`src/rtl/store_writer.sv`:
```
// store_writer
//   Turns one scalar store request (1/2/4/8 bytes, right-justified data) into
//   a single-beat AXI4 write on a 64-bit bus. It shifts the data onto its byte
//   lanes and builds the byte strobe from the access width and the low address
//   bits. It then waits for the B response and reports completion with a
//   one-cycle pulse. Misaligned requests are rejected with an error and
//   produce no bus traffic. Only one write is ever outstanding.
//
// Ports
//   clock, reset              single rising-edge clock, synchronous active-high reset
//   req_valid/req_ready       store request handshake (ready only while idle)
//   req_addr, req_data        byte address, right-justified store data
//   req_width                 0=1B, 1=2B, 2=4B, 3=8B
//   resp_valid, resp_err      one-cycle completion pulse and error flag
//   aw*                       AXI4 write-address channel (master)
//   w*                        AXI4 write-data channel (master)
//   b*                        AXI4 write-response channel (master side)
module store_writer #(
  parameter int ADDR_W = 64,
  parameter int DATA_W = 64,
  parameter int AXI_ID = 0
) (
  input  logic              clock,
  input  logic              reset,
  input  logic              req_valid,
  output logic              req_ready,
  input  logic [ADDR_W-1:0] req_addr,
  input  logic [DATA_W-1:0] req_data,
  input  logic [1:0]        req_width,
  output logic              resp_valid,
  output logic              resp_err,
  output logic              awvalid,
  input  logic              awready,
  output logic [ADDR_W-1:0] awaddr,
  output logic [3:0]        awid,
  output logic [7:0]        awlen,
  output logic [2:0]        awsize,
  output logic [1:0]        awburst,
  output logic              wvalid,
  input  logic              wready,
  output logic [DATA_W-1:0] wdata,
  output logic [7:0]        wstrb,
  output logic              wlast,
  input  logic              bvalid,
  output logic              bready,
  input  logic [3:0]        bid,
  input  logic [1:0]        bresp
);

  localparam logic [3:0] ID = 4'(AXI_ID);

  typedef enum logic [1:0] {
    IDLE   = 2'd0,
    SEND   = 2'd1,
    WAIT_B = 2'd2,
    RESP   = 2'd3
  } state_t;

  state_t state_q, state_d;

  // A width code is aligned when the address bits below its size are zero.
  function automatic logic is_misaligned(input logic [1:0] width, input logic [2:0] lo);
    logic mis;
    case (width)
      2'd0:    mis = 1'b0;
      2'd1:    mis = lo[0];
      2'd2:    mis = |lo[1:0];
      default: mis = |lo;
    endcase
    return mis;
  endfunction

  // Base strobe for the width, moved onto the addressed lanes. Bits shifted
  // past lane 7 are dropped; that only happens for misaligned requests, which
  // never reach the bus.
  function automatic logic [7:0] lane_strobe(input logic [1:0] width, input logic [2:0] lo);
    logic [7:0] base;
    case (width)
      2'd0:    base = 8'h01;
      2'd1:    base = 8'h03;
      2'd2:    base = 8'h0F;
      default: base = 8'hFF;
    endcase
    return base << lo;
  endfunction

  function automatic logic [DATA_W-1:0] lane_data(input logic [DATA_W-1:0] data,
                                                  input logic [2:0]        lo);
    return data << {lo, 3'b000};
  endfunction

  logic              aw_pend_q;
  logic              w_pend_q;
  logic              err_q;
  logic [ADDR_W-1:0] awaddr_q;
  logic [DATA_W-1:0] wdata_q;
  logic [7:0]        wstrb_q;
  logic [2:0]        awsize_q;

  logic              accept;
  logic              req_mis;
  logic              aw_done;
  logic              w_done;

  assign req_mis = is_misaligned(req_width, req_addr[2:0]);
  assign accept  = (state_q == IDLE) && req_valid;
  // A channel counts as done if it finished earlier or completes this cycle,
  // so same-cycle AW and W handshakes move on together.
  assign aw_done = !aw_pend_q || awready;
  assign w_done  = !w_pend_q || wready;

  always_ff @(posedge clock) begin
    if (reset) state_q <= IDLE;
    else       state_q <= state_d;
  end

  always_comb begin
    state_d    = state_q;
    req_ready  = 1'b0;
    bready     = 1'b0;
    resp_valid = 1'b0;
    resp_err   = 1'b0;
    case (state_q)
      IDLE: begin
        req_ready = 1'b1;
        if (req_valid) state_d = req_mis ? RESP : SEND;
      end
      SEND: begin
        if (aw_done && w_done) state_d = WAIT_B;
      end
      WAIT_B: begin
        bready = 1'b1;
        if (bvalid) state_d = RESP;
      end
      RESP: begin
        resp_valid = 1'b1;
        resp_err   = err_q;
        state_d    = IDLE;
      end
      default: state_d = IDLE;
    endcase
  end

  // Capture stage: request is latched and lane-aligned on acceptance; each
  // AXI valid then holds until its own handshake.
  always_ff @(posedge clock) begin
    if (reset) begin
      aw_pend_q <= 1'b0;
      w_pend_q  <= 1'b0;
      err_q     <= 1'b0;
      awaddr_q  <= '0;
      wdata_q   <= '0;
      wstrb_q   <= '0;
      awsize_q  <= '0;
    end else if (accept) begin
      aw_pend_q <= !req_mis;
      w_pend_q  <= !req_mis;
      err_q     <= req_mis;
      awaddr_q  <= req_addr;
      wdata_q   <= lane_data(req_data, req_addr[2:0]);
      wstrb_q   <= lane_strobe(req_width, req_addr[2:0]);
      awsize_q  <= {1'b0, req_width};
    end else begin
      if (aw_pend_q && awready) aw_pend_q <= 1'b0;
      if (w_pend_q && wready)   w_pend_q  <= 1'b0;
      if ((state_q == WAIT_B) && bvalid)
        err_q <= (bresp != 2'b00) || (bid != ID);
    end
  end

  assign awvalid = aw_pend_q;
  assign awaddr  = awaddr_q;
  assign awid    = ID;
  assign awlen   = 8'd0;
  assign awsize  = awsize_q;
  assign awburst = 2'b01;
  assign wvalid  = w_pend_q;
  assign wdata   = wdata_q;
  assign wstrb   = wstrb_q;
  assign wlast   = 1'b1;

endmodule
```
`config.mk`:
```
export PLATFORM = ihp-sg13g2
export DESIGN_NAME = store_writer
export DESIGN_NICKNAME = d
export VERILOG_FILES = /design/src/rtl/store_writer.sv
export SDC_FILE = /design/constraint.sdc
export NUM_CORES = 1
export LEC_CHECK = 0
export BUFFER_PORTS_ARGS = -buffer_cell sg13g2_buf_2
export CAP_MARGIN = 20
export CORE_UTILIZATION = 52
export CTS_BUF_LIST = sg13g2_buf_16
export DETAILED_ROUTE_END_ITERATION = 8
export GPL_TIMING_DRIVEN = 0
export PLACE_DENSITY = 0.91
export SETUP_SLACK_MARGIN = 0.1
export SYNTH_ARGS = -nofsm -noshare
export SYNTH_HDL_FRONTEND = slang
export SYNTH_SLANG_ARGS = --single-unit
```
`constraint.sdc`:
```
create_clock -name clock -period 1 [get_ports clock]
set_input_delay 0 -clock clock [delete_from_list [all_inputs] [get_ports clock]]
set_output_delay 0 -clock clock [all_outputs]
set_load 0.01 [all_outputs]
```
**Word-level counts from Yosys, hierarchy flattened**

Cells that the tools add are included.

- Equality and inequality tests: 8
- Multiplexer cells: 19
- Reduce and logical (&&, ||, !) cells: 21
- Shifts and indexed selects: 2

Operators by type and width:

| cell | number |
|---|---|
| $shl A64 B6 Y64 | 1 |
| $pmux W8 S3 | 1 |
| $mux W8 | 2 |
| $mux W1 | 10 |
| $mux W2 | 4 |
| $pmux W2 S4 | 1 |
| $reduce_bool A2 Y1 | 4 |
| $shl A8 B3 Y8 | 1 |
| $eq A2 B2 Y1 const B | 3 |
| $ne A2 B2 Y1 const B | 3 |
| $logic_and A1 B1 Y1 | 5 |
| $eq A2 B1 Y1 const B | 2 |
| $logic_not A2 Y1 | 2 |
| $reduce_bool A4 Y1 | 1 |
| $logic_not A1 Y1 | 3 |
| $logic_or A1 B1 Y1 | 3 |
| $pmux W1 S3 | 1 |
| $reduce_and A3 Y1 | 1 |
| $reduce_or A3 Y1 | 1 |
| $reduce_or A2 Y1 | 1 |

- Logic and storage cells: 58
- Flip-flop bits (word level): 143
- Output and inout port bits: 160

**Logic depth before layout (Yosys ltp)**

Gate-level depths: netlist of the first run.

- Depth in word-level cells: 5
- Mapped depth: 8
- Mapped depth without buffers: 5

**Worst setup path before layout of the first run**

OpenSTA, ideal clock, no wires.

- Kind: register -> register
- From: register state_q[1]
- To: register wstrb_q[5], in the netlist wstrb[5]
- Data arrival time: 848 ps
- Setup time: 122 ps
- Cell stages (with the launch flop): 8
- Path slack: 29 ps
- Period minus slack after synthesis: 971 ps
- Buffers on the path: 2
- Required time: 878 ps
- Cell sequence: dfrbpq_1 > or2_1 > inv_4 > and2_1 > buf_8 > buf_16 > mux2_1 > nor2b_1

- Cells in the longest elaborated chain, start to end: 2

Ends and longest elaborated chain:

| element | line | RTL |
|---|---|---|
| start: declaration | 59 | `state_t state_q, state_d;` |
| start signal: assignment | 114 | `else state_q <= state_d;` |
| $logic_not A2 Y1 | 106 | `assign accept = (state_q == IDLE) && req_valid;` |
| $logic_and A1 B1 Y1 | 106 |  |
| end signal: assignment | 161 | `wstrb_q <= lane_strobe(req_width, req_addr[2:0]);` |
| end: declaration | 97 | `logic [7:0] wstrb_q;` |

Every way passes these cells.
A chain may end at the register's enable or synchronous reset.

**Worst setup path after layout of the first run**

- From: register state_q[1]
- To: register wdata_q[59], in the netlist wdata[59]

- Cells in the longest elaborated chain, start to end: 2

Ends and longest elaborated chain:

| element | line | RTL |
|---|---|---|
| $logic_not A2 Y1 | 106 |  |
| $logic_and A1 B1 Y1 | 106 |  |
| end signal: assignment | 160 | `wdata_q <= lane_data(req_data, req_addr[2:0]);` |
| end: declaration | 96 | `logic [DATA_W-1:0] wdata_q;` |

Every way passes these cells.

==> impl_results.md, run 1 <==
* Status: complete, but fails checks
* Failing checks: fanout limit, setup timing
* IO Port Bufs at 279
* Total of max-cap violations at 0
* Row Count at 43
* Synth top area cells: dfrbpq_1, mux2_1, nand2_1, a21oi_1, nor2_1
* WS Path Type: flip-flop to flip-flop
* Cts bufs inserted at between 40 and 50
* N_diodes at 0
* Vias/cell at 7.05
* Initial core utilization at approximately 53%
* Compound-Gate Fraction of Synth Area at 11.5%
* Die span in y at about 200 um
* Post-synth top cells: nand2_1, dfrbpq_1, mux2_1, a21oi_1, nor2_1
* Top cell type's share of synthesized area at 48.9%
* Post-route cell area at 25,100 um^2
* Flop2flop setup slack at -0.35 ns
* Die width at 201 um
* Final setup vio count at between 100 and 150
* Min-delay worst type: input port to flip-flop
* Area Overhead vs Synth at 75.5%
* Power per standard cell area at 891 nW/um^2
* Clock Latency Late Sink at 0.29 ns
* CP arrival at 1.50 ns
* Mapped Cells at 804
* Post-Route WL at 65.3 mm
* Area of the core at 26,900 um^2
* F_max at between 700 and 800 MHz
* Vias in the first global route at 9,416
* Post-synth cell types at 33
* Xor/xnor share of the synthesized area at 0%
* Worst path required time at about 1.2 ns
* Fillcell total at 477
* Well Taps at 0
* Slew Limit Fails at 0
* Gr usage total at 18.1%
* DRC at 0
* Htree depth at 5
* Tcrit/Tclk final at 135%
* Count leader, synth: nand2_1
* Fin. Hold Viols at 0
* Minimum clock period at 1.35 ns
* Max FO, Critical Path at 8
* Global-route wire length before repair at 79.3 mm
* TritonRoute pass-1 iters at 6
* Max VDD drop at 16.7 mV
* Fin Setup TNS at -26.24 ns
* Final ANT Viol Nets at 0
* Clk pin slew, worst setup/hold paths at approximately 0.020 ns
* Worst relative slew slack at 84.9%
* Simple-gate share of the synthesized area at 15.8%
* Area of the mapped netlist at about 14,000 um^2
* Final HPWL DP at 34.2 mm
* Drt wl/cell at 43.9 um
* Avg Cell Area, Syn at about 18 um^2
* Clk root buf: buf_16
* Sequential share of the synthesized area at 48.9%
* Yosys synthesis warning count at 1
* CTS tree: done
* Worst-margin pin slew at 0.378 ns
* Routability cong. at 0.574
* Unrepaired setup endpoints after global routing: true
* Antenna violations before repair at 0
* Area leader, netlist: dfrbpq_1
* Setup Skew at 0.00823 ns
* Static leakage at 474 nW
* Pins over their fanout limit at 1
* CP Capture Type: flip-flop
* Startpoint types: flip-flop
* Total Power at 22.4 mW
* Nets at 1,616
* Util after Layout at 93.3%
* Layout cell share with drive strength beyond 1 at between 40% and 50%
* Initial DRC Count at ~1,500
* GR Overflow Total at 0
* Post-Place Cell Area at about 19,000 um^2
* Number of synthesized register bits at 143
* Die ar. at 40,400 um^2
* Largest net degree at the start of global routing at 17
* PnR worst setup slack at -0.346 ns
* Clk sinks at 143
* Largest family of logic cells by synthesized area: simple AND/OR/NAND/NOR gates
* Vias at 10,500
* Longest Clk Path Bufs at 3
* Synth Flop Type: dfrbpq_1
* Post-synthesis mux area share at around 15%
* # IOs at 302
layout make-up:
type	instances	area (um^2)	area share (%)
Timing Repair Buffer	462	5970	23.8
Multi-Input combinational cell	563	6850	27.3
Sequential cell	143	7010	27.9
Clock buffer	49	2220	8.85
Tie cell	159	1150	4.59
Buffer	89	1780	7.10
Clock inverter	15	81.6	0.325
Inverter	7	49.0	0.195
worst max-delay path, stage by stage (launching register included):
cell and delay, ns:
dfrbpq_2 0.20, or2_1 0.15, inv_4 0.05, nand2_2 0.08, buf_8 0.12, buf_4 0.09, buf_2 0.15, nor3_1 0.25
nor3_2 0.12
sequential cells by signal (all words and copies together) (netlist names):
| name | flops |
|---|---|
| wdata | 64 |
| err_q | 1 |
| awsize | 2 |
| awaddr | 64 |
| wvalid | 1 |
| awvalid | 1 |
| wstrb | 8 |
| state_q | 2 |
layer usage:
metal	GRT usage, %	wire (um)	vias to the layer above
Metal1	-	-	4102
Metal2	46.1	29400	5023
Metal3	24.9	24100	1220
Metal4	3.97	10900	140
Metal5	0.0970	805	-
cell families after synthesis:
group / Yosys count
flip-flops: 143
AO/OA/AOI/OAI: 168
multiplexers: 108
buffers and inverters: 96
AND/OR/NAND/NOR: 287
other: 2
metrics by stage:
step / hold slack, ns / setup WS, ns / std cells
after global placement: 0.170 / -0.0709 / 1240
after detailed placement: 0.174 / -0.937 / 1310
after global routing: 0.0387 / -0.350 / 1487
final: 0.0680 / -0.346 / 1487
after CTS: 0.0198 / -0.149 / 1473
after floorplan: 0.106 / 0.0477 / 961
worst paths after layout:
kind | startpoint | endpoint | depth (start not counted)
worst max register to register | state_q[1] | wdata[59] | 8
worst min-delay path | req_width[0] | wstrb[4] | 3
worst max-delay path | state_q[1] | wdata[59] | 8
worst min register to register | wstrb[1] | wstrb[1] | 2
cell usage in the layout (no fill, tap or decap), types with 35 or more instances in the layout:
cell type,Yosys,final
buf_2,16,301
dlygate4sd3_1,0,75
a21oi_2,0,67
buf_1,33,77
dfrbpq_1,143,141
nor2_1,52,35
buf_16,4,98
tiehi,1,145
mux2_1,100,100
nand2_2,1,82
nand2_1,158,77
report_power, final:
part | total, mW | internal [mW] | switching (mW)
logic | 3.96 | 2.04 | 1.92
clock network | 9.99 | 7.14 | 2.85
registers | 8.44 | 8.26 | 0.180
repair_timing:
item,CTS,global route
resized for setup,278,87
pin swaps,84,36
setup endpoints to repair,141,144
setup buffers,24,14
endpoints found under the hold margin,74,0
hold buffers,75,0
Note: power is estimated with default switching activity, not from simulation.
==> inputs of run 2 (changes only) <==
CORE_UTILIZATION = 34   (was 52)
CTS_CLUSTER_DIAMETER = 40   (was unset)
PLACE_DENSITY = 0.65   (was 0.91)
==> impl_results.md, run 2 (same netlist as run 1, synthesis figures left out) <==
* Vias in the first global route at 8,573 (-9.0%)
* Well Taps at 0 (unchanged)
* Worst flop-to-flop path startpoint: state_q[0]
* Failing checks: fanout limit, setup timing
* Post-route cell area at 25,600 um^2 (+1.7%)
* Vias at 8,468 (-19%)
* Die width at 240 um (+20%)
* TritonRoute pass-1 iters at 4 (-2)
* F_max at 838 MHz (+13%)
* Minimum clock period at 1.19 ns (-0.153 ns)
* Startpoint types: flip-flop
* Reg power frac at 38.2% (+0.5 points)
* Most common cell after layout, fill and taps aside: buf_2
* Area Overhead vs Synth at 78.5%
* PnR worst setup slack at -0.193 ns (+0.153 ns)
* P_int at 17.6 mW (+0.86%)
* Metal4 global-route usage at 0.522% (-3.4 points)
* Layout Cells excl Fill at 1,502 (+1.0%)
* Min-delay worst type: input port to flip-flop
* Die span in y at 240 um (+20%)
* Clock Latency Late Sink at 0.29 ns (about the same)
* Gr usage total at 11.0% (-7.1 points)
* Antenna violations before repair at 0 (unchanged)
* Routability cong. at 0.540 (-5.9%)
* Area of the core at 41,000 um^2 (+52%)
* Worst-margin pin slew at 0.367 ns (-0.0105 ns)
* Pins over their fanout limit at 1 (unchanged)
* Largest net degree at the start of global routing at 17 (unchanged)
* Hold Path Stages at 4 (+1)
* Post-Place Cell Area at 18,500 um^2 (unchanged)
* Slowest stage cell, crit path: dfrbpq_2
* Final HPWL DP at 36.7 mm (+7.3%)
* Initial DRC Count at 578 (-62%)
* Pre-CTS setup slack at -1.02 ns (-0.0854 ns)
* Fin Setup TNS at -17.43 ns (+8.81 ns)
* Switching power at 4.41 mW (-11%)
* # IOs at 302 (unchanged)
* Total of max-cap violations at 0 (unchanged)
* Total Power at 22.0 mW (-1.7%)
* Commonest cells after routing, fill and taps aside: buf_2, tiehi, dfrbpq_1
* CTS tree: done
* Global-route wire length before repair at 69.5 mm (-12%)
* Unrepaired setup endpoints after global routing: true
* Longest Clk Path Bufs at 3 (unchanged)
* Flop2flop setup slack at -0.19 ns (+0.15 ns)
* Cts bufs inserted at 49 (unchanged)
* CP Capture Type: flip-flop
* Worst Hold Endpoint: err_q
* Metal3 Use GR at 17.1% (-7.8 points)
* Drt wl/cell at 34.3 um (-22%)
* N_diodes at 0 (unchanged)
* Clk root buf: buf_16
* Worst-path cell chain: or2_1 > inv_4 > and2_1 > buf_8 > buf_16 > buf_16 > buf_16 > buf_1 > o21ai_1 > nor3_1
* Slowest cell delay on critical path at 0.18 ns (-0.07 ns)
* Crit path top cell by count: buf_16
* Tcrit/Tclk final at 119% (-15 points)
* Worst relative slew slack at 85.4% (+0.42 points)
* Max VDD drop at 28.8 mV (+73%)
* Slew Limit Fails at 0 (unchanged)
* Worst path required time at 1.15 ns (about the same)
* Nets at 1,631 (+0.93%)
* Switching Fraction at 20.1% (-2.0 points)
* Clk sinks at 143 (unchanged)
* DRC at 0 (unchanged)
* Fin Hold WS at 0.0423 ns (-0.0257 ns)
* WS Path Type: flip-flop to flip-flop
* Initial core utilization at 34.9% (-18 points)
* Final ANT Viol Nets at 0 (unchanged)
* Combinational fraction of design power at 17.6% (about the same)
* Power per standard cell area at 861 nW/um^2 (-3.4%)
* Worst reg2reg path depth at 10 (+2)
* Post-Route WL at 51.5 mm (-21%)
* Setup Skew at 0.00656 ns (-0.00167 ns)
* Top Usage Layer GRT: Metal2
* Fin. Hold Viols at 0 (unchanged)
* Static leakage at 1250 nW (+160%)
* Hold wc startpoint: bvalid
* Status: complete, but fails checks
* Max FO, Critical Path at 8 (unchanged)
* Worst R2R End: wdata[59]
* Vias/cell at 5.64 (-20%)
* Row Count at 53 (+23%)
* CP arrival at 1.34 ns (-0.16 ns)
* Layout cell share with drive strength beyond 1 at 42.2% (-0.56 points)
* Htree depth at 5 (unchanged)
* Die ar. at 57,700 um^2 (+43%)
* Util after Layout at 62.4% (-31 points)
* Clock network power share at 44.3% (-0.3 points)
* Grt Metal2 use at 27.3% (-19 points)
* Clk pin slew, worst setup/hold paths at 0.02 ns (about the same)
* GR Overflow Total at 0 (unchanged)
* Final setup vio count at 140 (-0.71%)
* IO Port Bufs at 279 (unchanged)
* Placed cell count at 1,310 (unchanged)
[run 2: critical path, delay by kind of cell, from the launching register on]
family | cells | cell delay [ns]
and+or+nand+nor | 3 | 0.34
AOI/OAI and AO/OA | 1 | 0.07
buffers and inverters | 6 | 0.46
DFF | 1 | 0.18
[run 2: worst max path at each step]
stage / start / endpoint / slack [ns]
2_1_floorplan: state_q[0] / wstrb[5] / 0.05
3_3_place_gp: state_q[0] / wdata[35] / -0.18
3_5_place_dp: state_q[0] / wdata[51] / -1.02
4_1_cts: state_q[1] / awaddr[18] / -0.18
5_1_grt: state_q[0] / awaddr[19] / -0.26
6_report: state_q[0] / wdata[59] / -0.19
[run 2: area by class of cell]
class / instances / area [um^2]
fill: 2002 / 15400
sequential: 143 / 7010
multi-input combinational: 563 / 6800
timing repair buffer: 477 / 6420
clock buffer: 49 / 2220
buffer: 89 / 1820
tie: 159 / 1150
clock inverter: 15 / 81.6
inverter: 7 / 49.0
[run 2: metal layers]
layer	wire (um)	up-vias
Metal1	-	4141
Metal2	27300	4007
Metal3	21600	311
Metal4	2420	9
Metal5	110	-
[run 2: power groups by stage]
stage                     Clock, mW  Combinational, mW  Sequential [mW]
after floorplan                   0               1.23             8.49
after global placement            0               2.22             8.42
after detailed placement          0               2.33             8.44
after CTS                      9.80               3.15             8.38
after global routing           10.1               4.08             8.43
final                          9.74               3.87             8.40
[run 2: what timing repair did]
action                     in CTS  in global routing
hold endpoints to repair       75                  0
setup buffers                  34                 19
gates resized for setup       184                211
pin swaps                      53                 93
hold buffers                   75                  0
setup endpoints to repair     141                143
==> inputs of run 3 (changes only) <==
SETUP_SLACK_MARGIN = unset   (was 0.1)
==> impl_results.md, run 3 (same netlist as run 1, synthesis figures left out) <==
* Drt wl/cell at 35.4 um (+3.3%)
* Clk pin slew, worst setup/hold paths at 0.02 ns (about the same)
* Initial DRC Count at 586 (+1.4%)
* TritonRoute pass-1 iters at 5 (+1)
* Max VDD drop at 16.8 mV (-42%)
* Static leakage at 1250 nW (+0.14%)
* F_max at 813 MHz (-3.0%)
* Vias/cell at 5.70 (+1.2%)
* Most common cell after layout, fill and taps aside: buf_2
* Routability cong. at 0.591 (+9.5%)
* Final setup vio count at 139 (-0.71%)
* CP arrival at 1.38 ns (+0.04 ns)
* N_diodes at 0 (unchanged)
* Largest net degree at the start of global routing at 17 (unchanged)
* Row Count at 53 (unchanged)
* Pins over their fanout limit at 1 (unchanged)
* Max FO, Critical Path at 8 (unchanged)
* Number of buffers and inverters on the critical path at 7 (+1)
* Crit path depth at 11 (+1)
* Worst-margin pin slew at 0.346 ns (-0.0208 ns)
* Clk root buf: buf_16
* Startpoint types: flip-flop
* Crit path top cell by count: buf_8
* Longest Clk Path Bufs at 3 (unchanged)
* Minimum clock period at 1.23 ns (+0.0364 ns)
* Vias in the first global route at 8,587 (+0.16%)
* Min-delay worst type: input port to flip-flop
* Worst-path cell chain: or2_1 > inv_4 > and2_1 > buf_8 > buf_16 > buf_8 > buf_8 > buf_8 > buf_16 > nand2_1 > a21oi_1
* GR Overflow Total at 0 (unchanged)
* Nets at 1,628 (-0.18%)
* Worst reg2reg path depth at 11 (+1)
* Fin Hold WS at 0.0708 ns (+0.0285 ns)
* PnR worst setup slack at -0.229 ns (-0.0364 ns)
* CP delay by family, top: buffers and inverters
* Flop2flop setup slack at -0.23 ns (-0.04 ns)
* Last element of the critical path: awaddr[51]
* Die ar. at 57,700 um^2 (unchanged)
* Setup Skew at 0.0242 ns (+0.0176 ns)
* Slew Limit Fails at 0 (unchanged)
* Area Overhead vs Synth at 79.5%
* Vias at 8,549 (+0.96%)
* Failing checks: fanout limit, setup timing
* Die width at 240 um (unchanged)
* Unrepaired setup endpoints after global routing: true
* Total of max-cap violations at 0 (unchanged)
* Worst relative slew slack at 86.2% (+0.83 points)
* CP Launch Point: state_q[1]
* Worst R2R End: awaddr[51]
* Global-route wire length before repair at 70.7 mm (+1.8%)
* Power per standard cell area at 861 nW/um^2 (about the same)
* Layout Cells excl Fill at 1,499 (-0.20%)
* Final ANT Viol Nets at 0 (unchanged)
* Die span in y at 240 um (unchanged)
* Slowest stage cell, crit path: dfrbpq_2
* CP Capture Type: flip-flop
* Area of the core at 41,000 um^2 (unchanged)
* WS Path Type: flip-flop to flip-flop
* Final HPWL DP at 37.5 mm (+2.0%)
* Fin. Hold Viols at 0 (unchanged)
* Post-Route WL at 53.0 mm (+3.0%)
* Antenna violations before repair at 0 (unchanged)
* Well Taps at 0 (unchanged)
* CTS tree: done
* Commonest cells after routing, fill and taps aside: buf_2, tiehi, dfrbpq_1
* Clk sinks at 143 (unchanged)
* Placed cell count at 1,310 (unchanged)
* IO Port Bufs at 279 (unchanged)
* Slowest cell delay on critical path at 0.18 ns (about the same)
* Initial core utilization at 34.9% (unchanged)
* Worst flop-to-flop path startpoint: state_q[1]
* Htree depth at 5 (unchanged)
* Clock Latency Late Sink at 0.30 ns (about the same)
* DRC at 0 (unchanged)
* Cts bufs inserted at 49 (unchanged)
* Status: complete, but fails checks
* Tcrit/Tclk final at 123% (+3.6 points)
* Fin Setup TNS at -18.65 ns (-1.22 ns)
* Gr usage total at 11.2% (+0.21 points)
* Util after Layout at 62.7% (+0.33 points)
* Layout cell share with drive strength beyond 1 at 44.0% (+1.8 points)
* # IOs at 302 (unchanged)
* Worst path required time at 1.15 ns (about the same)
==> run 3: changes by cell type in the layout (fill, tap and decap cells not counted), sizes merged <==
cell and change:
dlygate4sd3 +1, buf -4
==> run 3: cell type report <==
cell class,instances,area [um^2]
Sequential cell,143,7010
Clock inverter,15,81.6
Tie cell,159,1150
Clock buffer,49,2220
Multi-Input combinational cell,563,6880
Timing Repair Buffer,482,6760
Inverter,7,49.0
Buffer,81,1530
Fill cell,1950,15300
==> run 3: worst min path at each step <==
stage                             from    endpoint  slack (ns)  cells after the start
after floorplan           req_addr[10]  awaddr[10]        0.11                      2
after global placement    req_addr[34]  awaddr[34]        0.17                      3
after detailed placement  req_addr[34]  awaddr[34]        0.17                      3
after CTS                       bvalid       err_q       0.004                      4
after global routing      req_data[14]   wdata[22]        0.02                      5
final                      req_addr[2]    wstrb[7]        0.07                      5
==> run 3: routing by layer <==
layer   track usage (%)  wire [um]
Metal4            0.197       2310
Metal3             17.8      23300
Metal5                0          8
Metal2             27.8      27400
==> run 3: power by group <==
| part | internal (mW) | switching, mW |
|---|---|---|
| Sequential | 8.26 | 0.147 |
| Combinational | 2.24 | 1.70 |
| Clock | 7.14 | 2.65 |
| Total | 17.6 | 4.50 |
==> run 3: through the flow <==
step	power (mW)	instance area [um^2]	setup WS (ns)
floorplan	9.70	15500	0.0293
global route	22.7	25700	-0.291
finish	22.1	25700	-0.229
global placement	10.6	18000	-0.159
CTS	21.5	24200	-0.196
detailed placement	10.8	18500	-1.14
==> run 3: what timing repair did <==
action	in CTS	in global routing
hold buffers	75	1
setup buffers	30	31
gates resized for setup	232	203
hold endpoints to repair	77	2
endpoints found under the setup margin	140	141
pin swaps	58	78
==> run 3: worst min-delay path, stage by stage <==
cell     delay [ns]
buf_8          0.06
o21ai_1        0.04
a22oi_1        0.05
mux2_1         0.11
nor2b_1        0.06
